==> src/rtl/fft_stage_controller.sv <==
// fft_stage_controller
// Walks one shared radix-2 butterfly unit through every butterfly of an
// in-place N-point decimation-in-time FFT (N = 2**LOG2N).  Samples are
// already in bit-reversed order in RAM.  For each butterfly the controller
// issues a read of both legs with the matching twiddle index.  It then
// raises bf_new_input and waits for bf_ready before writing both legs back
// to the addresses it read from.
//
// Ports
//   clk          clock
//   rst_n        asynchronous active-low reset
//   start        pulse, begins a transform when idle (ignored while busy)
//   bf_ready     butterfly result ready, only looked at while waiting
//   busy         high from start acceptance until done / error abort
//   done         one-cycle pulse after the last write-back
//   error        sticky wait-timeout flag, cleared by the next accepted start
//   rd_en        RAM read strobe for both legs
//   rd_addr_a/b  upper / lower leg read addresses
//   wr_en        RAM write strobe for both legs
//   wr_addr_a/b  upper / lower leg write addresses
//   twiddle_num  twiddle index (4 bits) to the butterfly
//   bf_new_input new-input flag to the butterfly
//   stage        current stage, for status / debug
module fft_stage_controller #(
    parameter int LOG2N   = 4,
    parameter int TIMEOUT = 15
) (
    input  logic             clk,
    input  logic             rst_n,
    input  logic             start,
    input  logic             bf_ready,
    output logic             busy,
    output logic             done,
    output logic             error,
    output logic             rd_en,
    output logic [LOG2N-1:0] rd_addr_a,
    output logic [LOG2N-1:0] rd_addr_b,
    output logic             wr_en,
    output logic [LOG2N-1:0] wr_addr_a,
    output logic [LOG2N-1:0] wr_addr_b,
    output logic [3:0]       twiddle_num,
    output logic             bf_new_input,
    output logic [2:0]       stage
);

    localparam int JW = LOG2N - 1;            // butterfly index width (N/2 butterflies)
    localparam int CW = $clog2(TIMEOUT + 1);  // wait counter width

    localparam logic [2:0]       S_LAST = 3'(LOG2N - 1);
    localparam logic [JW-1:0]    J_LAST = {JW{1'b1}};
    localparam logic [JW-1:0]    J_ZERO = {JW{1'b0}};
    localparam logic [JW-1:0]    J_ONE  = JW'(32'd1);
    localparam logic [CW-1:0]    W_LAST = CW'(TIMEOUT - 1);
    localparam logic [CW-1:0]    W_ZERO = {CW{1'b0}};
    localparam logic [CW-1:0]    W_ONE  = CW'(32'd1);
    localparam logic [LOG2N-1:0] ONE_A  = LOG2N'(32'd1);

    typedef enum logic [2:0] {
        ST_IDLE  = 3'd0,
        ST_READ  = 3'd1,
        ST_WAIT  = 3'd2,
        ST_WRITE = 3'd3,
        ST_DONE  = 3'd4
    } state_t;

    state_t            state_r, state_s;
    logic [2:0]        s_r, s_s;
    logic [JW-1:0]     j_r, j_s;
    logic [CW-1:0]     wcnt_r, wcnt_s;

    logic              busy_r, busy_s;
    logic              done_r, done_s;
    logic              error_r, error_s;
    logic              rd_en_r, rd_en_s;
    logic              wr_en_r, wr_en_s;
    logic              bf_new_r, bf_new_s;
    logic [LOG2N-1:0]  rd_addr_a_r, rd_addr_a_s;
    logic [LOG2N-1:0]  rd_addr_b_r, rd_addr_b_s;
    logic [LOG2N-1:0]  wr_addr_a_r, wr_addr_a_s;
    logic [LOG2N-1:0]  wr_addr_b_r, wr_addr_b_s;
    logic [3:0]        tw_r, tw_s;
    logic [2:0]        stage_r, stage_s;

    // Address generation for the butterfly that is about to be read.
    logic [LOG2N-1:0]  j_ext_s, h_s, pos_s, grp_s, addr_a_s, addr_b_s;
    logic [3:0]        tw_calc_s;

    // FSM next state, loop counters and next values of the control outputs.
    always_comb begin
        state_s  = state_r;
        s_s      = s_r;
        j_s      = j_r;
        wcnt_s   = wcnt_r;
        busy_s   = busy_r;
        error_s  = error_r;
        done_s   = 1'b0;
        rd_en_s  = 1'b0;
        wr_en_s  = 1'b0;
        bf_new_s = 1'b0;
        case (state_r)
            ST_IDLE: begin
                if (start) begin
                    error_s = 1'b0;
                    busy_s  = 1'b1;
                    s_s     = 3'd0;
                    j_s     = J_ZERO;
                    rd_en_s = 1'b1;
                    state_s = ST_READ;
                end else begin
                    state_s = ST_IDLE;
                end
            end
            ST_READ: begin
                bf_new_s = 1'b1;
                wcnt_s   = W_ZERO;
                state_s  = ST_WAIT;
            end
            ST_WAIT: begin
                if (bf_ready) begin
                    // Dropping bf_new_input here also resets the butterfly's
                    // internal counter for the next operand pair.
                    wr_en_s = 1'b1;
                    state_s = ST_WRITE;
                end else if (wcnt_r == W_LAST) begin
                    error_s = 1'b1;
                    busy_s  = 1'b0;
                    state_s = ST_IDLE;
                end else begin
                    wcnt_s   = wcnt_r + W_ONE;
                    bf_new_s = 1'b1;
                end
            end
            ST_WRITE: begin
                if (j_r == J_LAST) begin
                    j_s = J_ZERO;
                    if (s_r == S_LAST) begin
                        done_s  = 1'b1;
                        state_s = ST_DONE;
                    end else begin
                        s_s     = s_r + 3'd1;
                        rd_en_s = 1'b1;
                        state_s = ST_READ;
                    end
                end else begin
                    j_s     = j_r + J_ONE;
                    rd_en_s = 1'b1;
                    state_s = ST_READ;
                end
            end
            ST_DONE: begin
                busy_s  = 1'b0;
                state_s = ST_IDLE;
            end
            default: begin
                busy_s  = 1'b0;
                s_s     = 3'd0;
                j_s     = J_ZERO;
                state_s = ST_IDLE;
            end
        endcase
    end

    // Leg addresses and twiddle from the next stage / butterfly counters:
    // h = 2**s, pos = j mod h, grp = j / h, a = grp*2h + pos, b = a + h.
    always_comb begin
        j_ext_s   = {1'b0, j_s};
        h_s       = ONE_A << s_s;
        pos_s     = j_ext_s & (h_s - ONE_A);
        grp_s     = j_ext_s >> s_s;
        addr_a_s  = (grp_s << (s_s + 3'd1)) + pos_s;
        addr_b_s  = addr_a_s + h_s;
        tw_calc_s = 4'(pos_s) << (S_LAST - s_s);
    end

    // Next values of the address outputs: reads latch new addresses, writes
    // reuse the addresses of the butterfly just read, otherwise hold.
    always_comb begin
        if (rd_en_s) begin
            rd_addr_a_s = addr_a_s;
            rd_addr_b_s = addr_b_s;
            tw_s        = tw_calc_s;
        end else begin
            rd_addr_a_s = rd_addr_a_r;
            rd_addr_b_s = rd_addr_b_r;
            tw_s        = tw_r;
        end
        if (wr_en_s) begin
            wr_addr_a_s = rd_addr_a_r;
            wr_addr_b_s = rd_addr_b_r;
        end else begin
            wr_addr_a_s = wr_addr_a_r;
            wr_addr_b_s = wr_addr_b_r;
        end
        stage_s = s_s;
    end

    // State, counters and registered outputs.
    always_ff @(posedge clk or negedge rst_n) begin
        if (!rst_n) begin
            state_r     <= ST_IDLE;
            s_r         <= 3'd0;
            j_r         <= J_ZERO;
            wcnt_r      <= W_ZERO;
            busy_r      <= 1'b0;
            done_r      <= 1'b0;
            error_r     <= 1'b0;
            rd_en_r     <= 1'b0;
            wr_en_r     <= 1'b0;
            bf_new_r    <= 1'b0;
            rd_addr_a_r <= {LOG2N{1'b0}};
            rd_addr_b_r <= {LOG2N{1'b0}};
            wr_addr_a_r <= {LOG2N{1'b0}};
            wr_addr_b_r <= {LOG2N{1'b0}};
            tw_r        <= 4'd0;
            stage_r     <= 3'd0;
        end else begin
            state_r     <= state_s;
            s_r         <= s_s;
            j_r         <= j_s;
            wcnt_r      <= wcnt_s;
            busy_r      <= busy_s;
            done_r      <= done_s;
            error_r     <= error_s;
            rd_en_r     <= rd_en_s;
            wr_en_r     <= wr_en_s;
            bf_new_r    <= bf_new_s;
            rd_addr_a_r <= rd_addr_a_s;
            rd_addr_b_r <= rd_addr_b_s;
            wr_addr_a_r <= wr_addr_a_s;
            wr_addr_b_r <= wr_addr_b_s;
            tw_r        <= tw_s;
            stage_r     <= stage_s;
        end
    end

    assign busy         = busy_r;
    assign done         = done_r;
    assign error        = error_r;
    assign rd_en        = rd_en_r;
    assign wr_en        = wr_en_r;
    assign bf_new_input = bf_new_r;
    assign rd_addr_a    = rd_addr_a_r;
    assign rd_addr_b    = rd_addr_b_r;
    assign wr_addr_a    = wr_addr_a_r;
    assign wr_addr_b    = wr_addr_b_r;
    assign twiddle_num  = tw_r;
    assign stage        = stage_r;

endmodule

==> config.mk <==
export PLATFORM = ihp-sg13g2
export DESIGN_NAME = fft_stage_controller
export DESIGN_NICKNAME = d
export VERILOG_FILES = /design/src/rtl/fft_stage_controller.sv
export SDC_FILE = /design/constraint.sdc
export NUM_CORES = 1
export LEC_CHECK = 0
export ABC_CLOCK_PERIOD_IN_PS = 2650
export BUFFER_PORTS_ARGS = -buffer_cell sg13g2_buf_2
export CORE_MARGIN = 20
export CORE_UTILIZATION = 45
export DETAILED_ROUTE_END_ITERATION = 7
export GPL_ROUTABILITY_DRIVEN = 0
export GPL_TIMING_DRIVEN = 0
export PLACE_DENSITY = 0.76
export SETUP_SLACK_MARGIN = 0.3
export SYNTH_ARGS = -nofsm -noshare
export SYNTH_HDL_FRONTEND = slang
export SYNTH_SLANG_ARGS = --single-unit
export TNS_END_PERCENT = 50
==> constraint.sdc <==
create_clock -name clk -period 2.65 [get_ports clk]
set_input_delay 0.3975 -clock clk [delete_from_list [all_inputs] [get_ports clk]]
set_output_delay 0.3975 -clock clk [all_outputs]
set_load 0.01 [all_outputs]
==> run summary, run 1 <==
Total clock buffers created by CTS: 9
Combinational share of power: 0.317
Maximum level of the CTS H-tree: 3
Synthesized netlist net count: 216
Final max-slew violation count: 0
Ranking of synthesized cells by instance count: 38 x dfrbpq_1, 22 x nand2_1, 21 x o21ai_1, 19 x inv_1, 18 x a21oi_1
Number of rows in the core area: 22
Run status: completed
Critical path class: reg -> reg
Detailed-route wire length: 6.21 mm
Overall track demand over capacity in global routing: 0.0553
Maximum clock frequency: 629 MHz
Wire length of the first global-routing pass: 9.82 mm
Root buffer selected by CTS: buf_4
Clock network power share: 0.130
Number of clock sinks: 38
Detailed Route Iter0 Violations: 42
Main area contributors after synthesis: dfrbpq_1 52%, o21ai_1 5.3%, a21oi_1 4.6%
Leakage component of the power: 227 nW
Detail-routed via count per cell: 6.00
Worst Clk Skew: 0.00379 ns
Number of standard cells in the final layout excluding fillers: 266
Mapped cell area: 3570 sq um
Required time at the worst-slack endpoint: 2.75 ns
Maximum single-stage delay on the critical path: 0.22 ns
Largest net degree at the start of global routing: 9
Filler instances: 422
Antenna viol nets, final: 0
DP HPWL: 4.85 mm
Cell with the most instances after synthesis: dfrbpq_1
CP arrival: 1.69 ns
Most common flop cell mapped by yosys: dfrbpq_1
Post-layout util: 0.552
Total power divided by cell area: 480 nW/um^2
Critical path endpoint category: flop
TritonCTS clock tree: built
Horizontal die dimension: 129 um
Insertion delay of the later-clocked pin in the worst-skew pair: 0.22 ns
Routed wire per std cell: 23.3 um
Final sum of negative setup slack: 0 ns
Die boundary height: 129 um
Worst rel slew slack: 0.894
Cell with the most instances on the worst path: a22oi_1
Placed Cells: 255
Instance count of the mapped netlist: 212
Cell area after placement: 3940 sq um
Pins over their fanout limit: 0
Syn avg cell area: 16.8 sq um
Register bit total from synthesis: 38
Path class of the lowest-slack min-delay path: reg -> reg
Post-route clock period utilization: 0.600
Setup repair bufs after CTS: 0
Core region area: 7380 sq um
Register-to-Register Path Depth: 8
Area of all placed cells without fillers: 4080 sq um
Worst voltage drop across the vdd grid: 2.28 mV
Type of element launching the critical path: flop
Number of buffers inserted by hold repair at cts: 0
Antenna diodes: 0
Proportion of layout cells with a drive suffix above 1: 0.195
Yosys synthesis warning count: 1
Number of global-route vias before repair: 1,614
Cell depth of the worst min-delay path: 2
Hold violation count in the final report: 0
Tapcells inserted: 0
Boundary Pins: 33
Final-report setup violation count: 0
Number of buffers between clock root and the deepest sink: 2
Ordered cell list for the critical path: buf_16, buf_1, and2_2, nor2b_2, a22oi_1, a21o_2, a221oi_1, a22oi_1
Gates resized, CTS repair: 0
RSZ-0062 raised after global routing: false
Iteration count of the initial detailed-routing pass: 4
Number of I/O port buffers: 31
Share of the synthesized area in the top cell type: 0.522
Vias post-DR: 1,597
Count of maximum capacitance violations: 0
Nets: 270
Max FO, Critical Path: 8
Die Outline Area: 16,700 sq um
Psw: 0.000547 W
Largest area contributor in the netlist: dfrbpq_1
Tightest Pin Transition: 0.265 ns
Count of unresolved DRC violations after routing: 0
Worst hold slack after final layout: 0.285 ns
Remaining global-route overflow: 0
Initial standard-cell utilization of the core: 0.483
Time the worst path needs with I/O delays and setup: 1.59 ns
Proportion of synthesized chip area in sequential cells: 0.522
Area delta synth->final: 14.3%
Cell with the largest stage delay on the worst path: dfrbpq_1
Post-synth cell types: 34
Number of antenna violations at the first check in global routing: 0
Internal portion of total power: 0.00141 W
Switching part of the total power: 0.279
Clock-pin slew of the registers on the worst-case setup and hold paths: 0.04 ns
Sequential fraction of design power: 0.552
==> routing by layer <==
metal | wire (um) | up-vias | track usage | part of all wire
Metal4 | 95 | 0 | 0 | 0.015
Metal2 | 3120 | 709 | 0.128 | 0.50
Metal3 | 2990 | 20 | 0.0965 | 0.48
Metal1 | - | 868 | - | -
Metal5 | 0 | - | 0 | 0
==> per-stage QoR <==
| stage | setup WS [ns] | power (W) |
|---|---|---|
| 2_1_floorplan | 1.27 | 0.00150 |
| 3_3_place_gp | 1.03 | 0.00169 |
| 3_5_place_dp | 1.01 | 0.00172 |
| 4_1_cts | 1.07 | 0.00197 |
| 5_1_grt | 0.931 | 0.00207 |
| 6_report | 1.06 | 0.00196 |
==> kinds of logic after synthesis <==
family	after synthesis	share of synthesized area
simple gates	78	0.197
compound gates	55	0.158
flops	38	0.522
buf+inv	30	0.0717
mux	9	0.0458
xor+xnor	1	0.00407
other cells	1	0.00203
==> state kept, by name, summed over array words and instances (netlist names) <==
name and count:
twiddle_num 3, rd_addr_b 4, wr_addr_b 4, state_r 3, busy 1, stage 3
wr_en 1, rd_addr_a 4, rd_en 1, done 1, wcnt_r 4, error 1
j_r 3, wr_addr_a 4, bf_new_input 1
==> cell type report <==
type | count | area, sq um | area share
Sequential cell | 38 | 1860 | 0.457
Multi-Input combinational cell | 143 | 1440 | 0.354
Timing Repair Buffer | 43 | 368 | 0.0903
Buffer | 11 | 152 | 0.0374
Clock buffer | 9 | 131 | 0.0320
Inverter | 19 | 103 | 0.0254
Clock inverter | 2 | 10.9 | 0.00267
Tie cell | 1 | 7.26 | 0.00178
==> power by group through the flow <==
stage	combinational [W]	sequential, W	clock (W)
2_1_floorplan	0.000404	0.00110	0
3_3_place_gp	0.000600	0.00109	0
3_5_place_dp	0.000626	0.00109	0
4_1_cts	0.000626	0.00108	0.000263
5_1_grt	0.000695	0.00109	0.000283
6_report	0.000620	0.00108	0.000255
==> final timing paths <==
| check | start | end | slack (ns) |
|---|---|---|---|
| worst max-delay path | state_r[0]$_DFFE_PN0P_ | rd_addr_b[2]$_DFFE_PN0P_ | 1.06 |
| worst min-delay path | wr_addr_a[2]$_DFFE_PN0P_ | wr_addr_a[2]$_DFFE_PN0P_ | 0.29 |
| worst max register to register | state_r[0]$_DFFE_PN0P_ | rd_addr_b[2]$_DFFE_PN0P_ | 1.06 |
| worst min register to register | wr_addr_a[2]$_DFFE_PN0P_ | wr_addr_a[2]$_DFFE_PN0P_ | 0.29 |
| max in group asynchronous | rst_n | wr_addr_b[0]$_DFFE_PN0P_ | 1.56 |
| min in group asynchronous | rst_n | stage[0]$_DFF_PN0_ | 0.50 |
==> critical path: cells and delay by family (launching register included) <==
family                 cells  cell delay (ns)
flip-flops                 1             0.22
AND/OR/NAND/NOR            2             0.33
buffers and inverters      2             0.23
AO/OA/AOI/OAI              4             0.69
==> placed cells by master (no fill, tap or decap), drive strengths merged <==
cell	synthesis	layout
a22oi	5	5
mux2	9	9
o21ai	21	21
inv	19	21
and3	1	1
nand3b	4	4
and4	1	1
nor4	2	2
nor2b	3	3
a21o	4	4
a221oi	5	5
nand2	22	22
or2	2	2
nand3	9	9
buf	11	63
nand4	3	3
nor2	13	13
nand2b	6	6
xor2	1	1
tielo	1	1
dfrbpq	38	38
and2	8	8
nor3	4	4
a21oi	20	20
(Power assumes the default switching activity.)
==> run 2: changes to the inputs <==
Settings changed: ABC_CLOCK_PERIOD_IN_PS 2650 to 1600.
Clock period 2.65 ns to 1.6 ns, I/O delays scaled along.
==> run summary, run 2 (synthesis results as in run 1) <==
Kind of cell with the highest combined delay on the critical path: compound AO/OA/AOI/OAI gates
Most common library cell in the layout ignoring fill and taps: buf_1
Count of unresolved DRC violations after routing: 0
Critical path class: reg -> reg
Count of maximum capacitance violations: 0
Detailed Route Iter0 Violations: 80
Total power divided by cell area: 789 nW/um^2
Maximum level of the CTS H-tree: 3
Required time at the worst-slack endpoint: 1.70 ns
Wire length of the first global-routing pass: 10.6 mm
Time the worst path needs with I/O delays and setup: 1.40 ns
Core region area: 7380 sq um
Iteration count of the initial detailed-routing pass: 4
DP HPWL: 4.85 mm
Maximum clock frequency: 714 MHz
RSZ-0062 raised after global routing: true
Max FO, Critical Path: 6
Launching point of the worst reg2reg path: state_r[0]$_DFFE_PN0P_
Placed Cells: 255
Maximum single-stage delay on the critical path: 0.23 ns
Number of rows in the core area: 22
Clock-pin slew of the registers on the worst-case setup and hold paths: 0.04 ns
Final max-slew violation count: 0
CP arrival: 1.50 ns
Buf+Inv Stages, Crit Path: 4
Proportion of layout cells with a drive suffix above 1: 0.274
Number of buffers between clock root and the deepest sink: 2
Routed wire per std cell: 23.3 um
Number of standard cells in the final layout excluding fillers: 307
Overall power after layout: 0.00358 W
Root buffer selected by CTS: buf_4
Boundary Pins: 33
Detailed-route wire length: 7.14 mm
Number of antenna violations at the first check in global routing: 0
Hold violation count in the final report: 0
Horizontal die dimension: 129 um
Worst voltage drop across the vdd grid: 7.34 mV
Number of global-route vias before repair: 1,732
Total clock buffers created by CTS: 9
Die boundary height: 129 um
Hold path start: bf_ready
Type of element launching the critical path: flop
Run status: completed
Worst rel slew slack: 0.903
Vias post-DR: 1,856
Commonest non-fill, non-tap cells in the layout: 45 x buf_1, 43 x buf_2, 32 x dfrbpq_1, 21 x inv_1, 21 x o21ai_1
Final sum of negative setup slack: 0 ns
Worst Clk Skew: 0.00475 ns
Initial standard-cell utilization of the core: 0.483
TritonCTS clock tree: built
Nets: 311
Pins over their fanout limit: 0
Critical path endpoint category: flop
Number of clock sinks: 38
Tapcells inserted: 0
Detail-routed via count per cell: 6.05
Antenna diodes: 0
Die Outline Area: 16,700 sq um
Timing startpoint of the critical path: state_r[0]$_DFFE_PN0P_
Area delta synth->final: 27.4%
Antenna viol nets, final: 0
Tightest Pin Transition: 0.242 ns
Largest net degree at the start of global routing: 9
Ordered cell list for the critical path: buf_16, buf_16, buf_1, and2_1, a21oi_2, buf_1, nand3_1, a221oi_1, o21ai_1, o21ai_1
Insertion delay of the later-clocked pin in the worst-skew pair: 0.23 ns
Number of I/O port buffers: 31
Cell with the largest stage delay on the worst path: a221oi_1
Post-route clock period utilization: 0.875
Remaining global-route overflow: 0
Leakage component of the power: 205 nW
Final-report setup violation count: 0
Overall track demand over capacity in global routing: 0.0592
Path class of the lowest-slack min-delay path: in -> reg
[run 2: power breakdown]
group	switching, W	internal [W]
sequential	0.000130	0.00167
combinational	0.000690	0.000666
clock	0.000216	0.000210
total	0.00104	0.00255
[run 2: metal layers]
layer   up-vias  routed length, um  track usage
Metal4        0                320            0
Metal2      848               3600        0.143
Metal1      949                  -            -
Metal3       59               3220       0.0991
Metal5        -                  0            0
[run 2: area by class of cell]
cell class	instances	area [sq um]
Clock buffer	9	131
Timing Repair Buffer	84	771
Tie cell	1	7.26
Buffer	11	158
Sequential cell	38	1870
Multi-Input combinational cell	143	1490
Fill cell	394	2840
Clock inverter	2	10.9
Inverter	19	103
[run 2: timing repair]
| action | in CTS | in global routing |
|---|---|---|
| hold buffers | 0 | 0 |
| setup endpoints to repair | 20 | 19 |
| pin swaps | 9 | 21 |
| gates resized for setup | 19 | 19 |
| setup buffers | 29 | 12 |
[run 2: path summary, 6_finish.rpt]
kind | to | slack (ns) | cells past startpoint
worst min register to register | wr_addr_a[2]$_DFFE_PN0P_ | 0.29 | 2
min in group asynchronous | stage[0]$_DFF_PN0_ | 0.34 | 2
worst max register to register | twiddle_num[2]$_DFFE_PN0P_ | 0.20 | 10
max in group asynchronous | wr_addr_b[0]$_DFFE_PN0P_ | 0.66 | 4
worst min-delay path | wcnt_r[3]$_DFFE_PN0P_ | 0.27 | 4
worst max-delay path | twiddle_num[2]$_DFFE_PN0P_ | 0.20 | 10
[run 2: tightest hold or removal path: cells and delay by family]
family                 cells  cell delay (ns)
AOI/OAI and AO/OA          1             0.05
buffers and inverters      1             0.07
and+or+nand+nor            2             0.10
[run 2: metrics by stage]
| stage | hold slack (ns) | worst slack (ns) | instance area, sq um | utilization |
|---|---|---|---|---|
| after floorplan | 0.272 | 0.347 | 3570 | - |
| after global placement | 0.275 | 0.136 | 3850 | 0.521 |
| after detailed placement | 0.277 | 0.0292 | 3940 | 0.533 |
| after CTS | 0.257 | 0.232 | 4380 | 0.593 |
| after global routing | 0.273 | 0.102 | 4550 | 0.615 |
| final | 0.266 | 0.199 | 4550 | 0.615 |
==> run 3: changes to the inputs <==
Settings changed: CORE_ASPECT_RATIO from default to 0.8.
==> run summary, run 3 (synthesis results as in run 1) <==
Time the worst path needs with I/O delays and setup: 1.45 ns
Initial standard-cell utilization of the core: 0.475
Required time at the worst-slack endpoint: 1.70 ns
Overall track demand over capacity in global routing: 0.0625
Path class of the lowest-slack min-delay path: in -> reg
Routed wire per std cell: 24.1 um
Number of I/O port buffers: 31
Number of global-route vias before repair: 1,777
Timing startpoint of the critical path: state_r[2]$_DFFE_PN0P_
Area delta synth->final: 28.7%
Placed Cells: 255
Insertion delay of the later-clocked pin in the worst-skew pair: 0.23 ns
Worst Clk Skew: 0.00934 ns
Worst voltage drop across the vdd grid: 8.52 mV
Count of maximum capacitance violations: 0
Sequential fraction of design power: 0.503
Final max-slew violation count: 0
Clock-pin slew of the registers on the worst-case setup and hold paths: 0.04 ns
RSZ-0062 raised after global routing: true
Nets: 313
DP HPWL: 4.96 mm
Critical path class: reg -> reg
Run status: completed
Hold violation count in the final report: 0
Type of element launching the critical path: flop
Total clock buffers created by CTS: 9
TritonCTS clock tree: built
Hold path start: bf_ready
Total power divided by cell area: 780 nW/um^2
Number of buffers between clock root and the deepest sink: 2
Sequential Area: 1870 sq um
Number of rows in the core area: 20
CP arrival: 1.54 ns
Cell with the largest stage delay on the worst path: dfrbpq_2
Post-route clock period utilization: 0.904
Final-report setup violation count: 0
Worst rel slew slack: 0.907
Iteration count of the initial detailed-routing pass: 4
Antenna viol nets, final: 0
Number of standard cells in the final layout excluding fillers: 309
Count of unresolved DRC violations after routing: 0
Most common library cell in the layout ignoring fill and taps: buf_1
Pins over their fanout limit: 0
Clock network power share: 0.120
Endpoint of the worst hold path: wcnt_r[3]$_DFFE_PN0P_
Maximum clock frequency: 692 MHz
Horizontal die dimension: 140 um
Leakage component of the power: 212 nW
Root buffer selected by CTS: buf_4
Proportion of layout cells with a drive suffix above 1: 0.272
Post-layout util: 0.611
Detailed-route wire length: 7.45 mm
Boundary Pins: 33
Filler instances: 396
Commonest non-fill, non-tap cells in the layout: 46 x buf_1, 42 x buf_2, 33 x dfrbpq_1, 21 x o21ai_1, 20 x inv_1
Critical path endpoint category: flop
Wire length of the first global-routing pass: 11.2 mm
Number of clock sinks: 38
Psw: 0.00105 W
Die Outline Area: 16,700 sq um
Max FO, Critical Path: 7
Maximum single-stage delay on the critical path: 0.20 ns
Launching point of the worst reg2reg path: state_r[2]$_DFFE_PN0P_
Tapcells inserted: 0
Detail-routed via count per cell: 6.00
Antenna diodes: 0
Largest net degree at the start of global routing: 9
Kind of cell with the highest combined delay on the critical path: compound AO/OA/AOI/OAI gates
Detailed Route Iter0 Violations: 141
Maximum level of the CTS H-tree: 3
Internal portion of total power: 0.00253 W
Combinational share of power: 0.377
Number of antenna violations at the first check in global routing: 0
Buf+Inv Stages, Crit Path: 4
End of the worst register-to-register path: rd_addr_b[2]$_DFFE_PN0P_
Core region area: 7510 sq um
Vias post-DR: 1,853
Number of buffers inserted by hold repair at cts: 0
Ordered cell list for the critical path: buf_8, buf_16, or2_1, a21oi_2, buf_2, a21oi_2, nor4_2, a221oi_1, buf_2, a22oi_1
Cell depth of the worst min-delay path: 4
Register-to-register setup slack: 0.15 ns
Remaining global-route overflow: 0
Register-to-Register Path Depth: 10
Die boundary height: 120 um
Switching part of the total power: 0.293
Multi-input logic area: 1480 sq um
Tightest Pin Transition: 0.234 ns
## run 3: worst max-delay path by stage
stage | end | cells past startpoint
after global routing | twiddle_num[0]$_DFFE_PN0P_ | 10
final | rd_addr_b[2]$_DFFE_PN0P_ | 10
after global placement | rd_addr_b[2]$_DFFE_PN0P_ | 7
after CTS | rd_addr_b[2]$_DFFE_PN0P_ | 9
after floorplan | rd_addr_a[1]$_DFFE_PN0P_ | 7
after detailed placement | rd_addr_b[2]$_DFFE_PN0P_ | 8
## run 3: routing by layer
| metal | wire length (um) | global-route usage | part of all wire |
|---|---|---|---|
| Metal2 | 3710 | 0.150 | 0.50 |
| Metal3 | 3380 | 0.106 | 0.45 |
| Metal4 | 364 | 0 | 0.049 |
| Metal5 | 0 | 0 | 0 |
## run 3: metrics by stage
stage | hold slack, ns | instance area [sq um] | total power, W | setup TNS [ns] | worst slack, ns
floorplan | 0.272 | 3570 | 0.00249 | 0 | 0.347
global placement | 0.271 | 3850 | 0.00280 | 0 | 0.135
detailed placement | 0.275 | 3940 | 0.00286 | -0.0277 | -0.0277
CTS | 0.248 | 4410 | 0.00350 | 0 | 0.203
global route | 0.248 | 4590 | 0.00377 | 0 | 0.0350
finish | 0.267 | 4590 | 0.00358 | 0 | 0.154
## run 3: area by class of cell
class / instances / share of cell area
clock buffers: 9 / 0.0284
inverters: 19 / 0.0229
tie cells: 1 / 0.00158
flip-flops and latches: 38 / 0.407
multi-input cells: 143 / 0.323
plain buffers: 11 / 0.0344
clock inverters: 2 / 0.00237
repair buffers: 86 / 0.180
## run 3: worst min-delay path: stages
cell and delay [ns]:
buf_2 0.07, nor2_1 0.05, nand4_1 0.05, o21ai_1 0.05
## run 3: what timing repair did
item,CTS,global route
setup buffers,30,13
endpoints found under the setup margin,20,20
pin swaps,12,13
resized for setup,26,14
## run 3: power by group through the flow
stage               logic (W)  clock network, W  registers, W
floorplan            0.000669                 0       0.00182
global placement     0.000997                 0       0.00180
detailed placement    0.00105                 0       0.00181
CTS                   0.00126          0.000446       0.00180
global route          0.00147          0.000481       0.00182
finish                0.00135          0.000430       0.00180
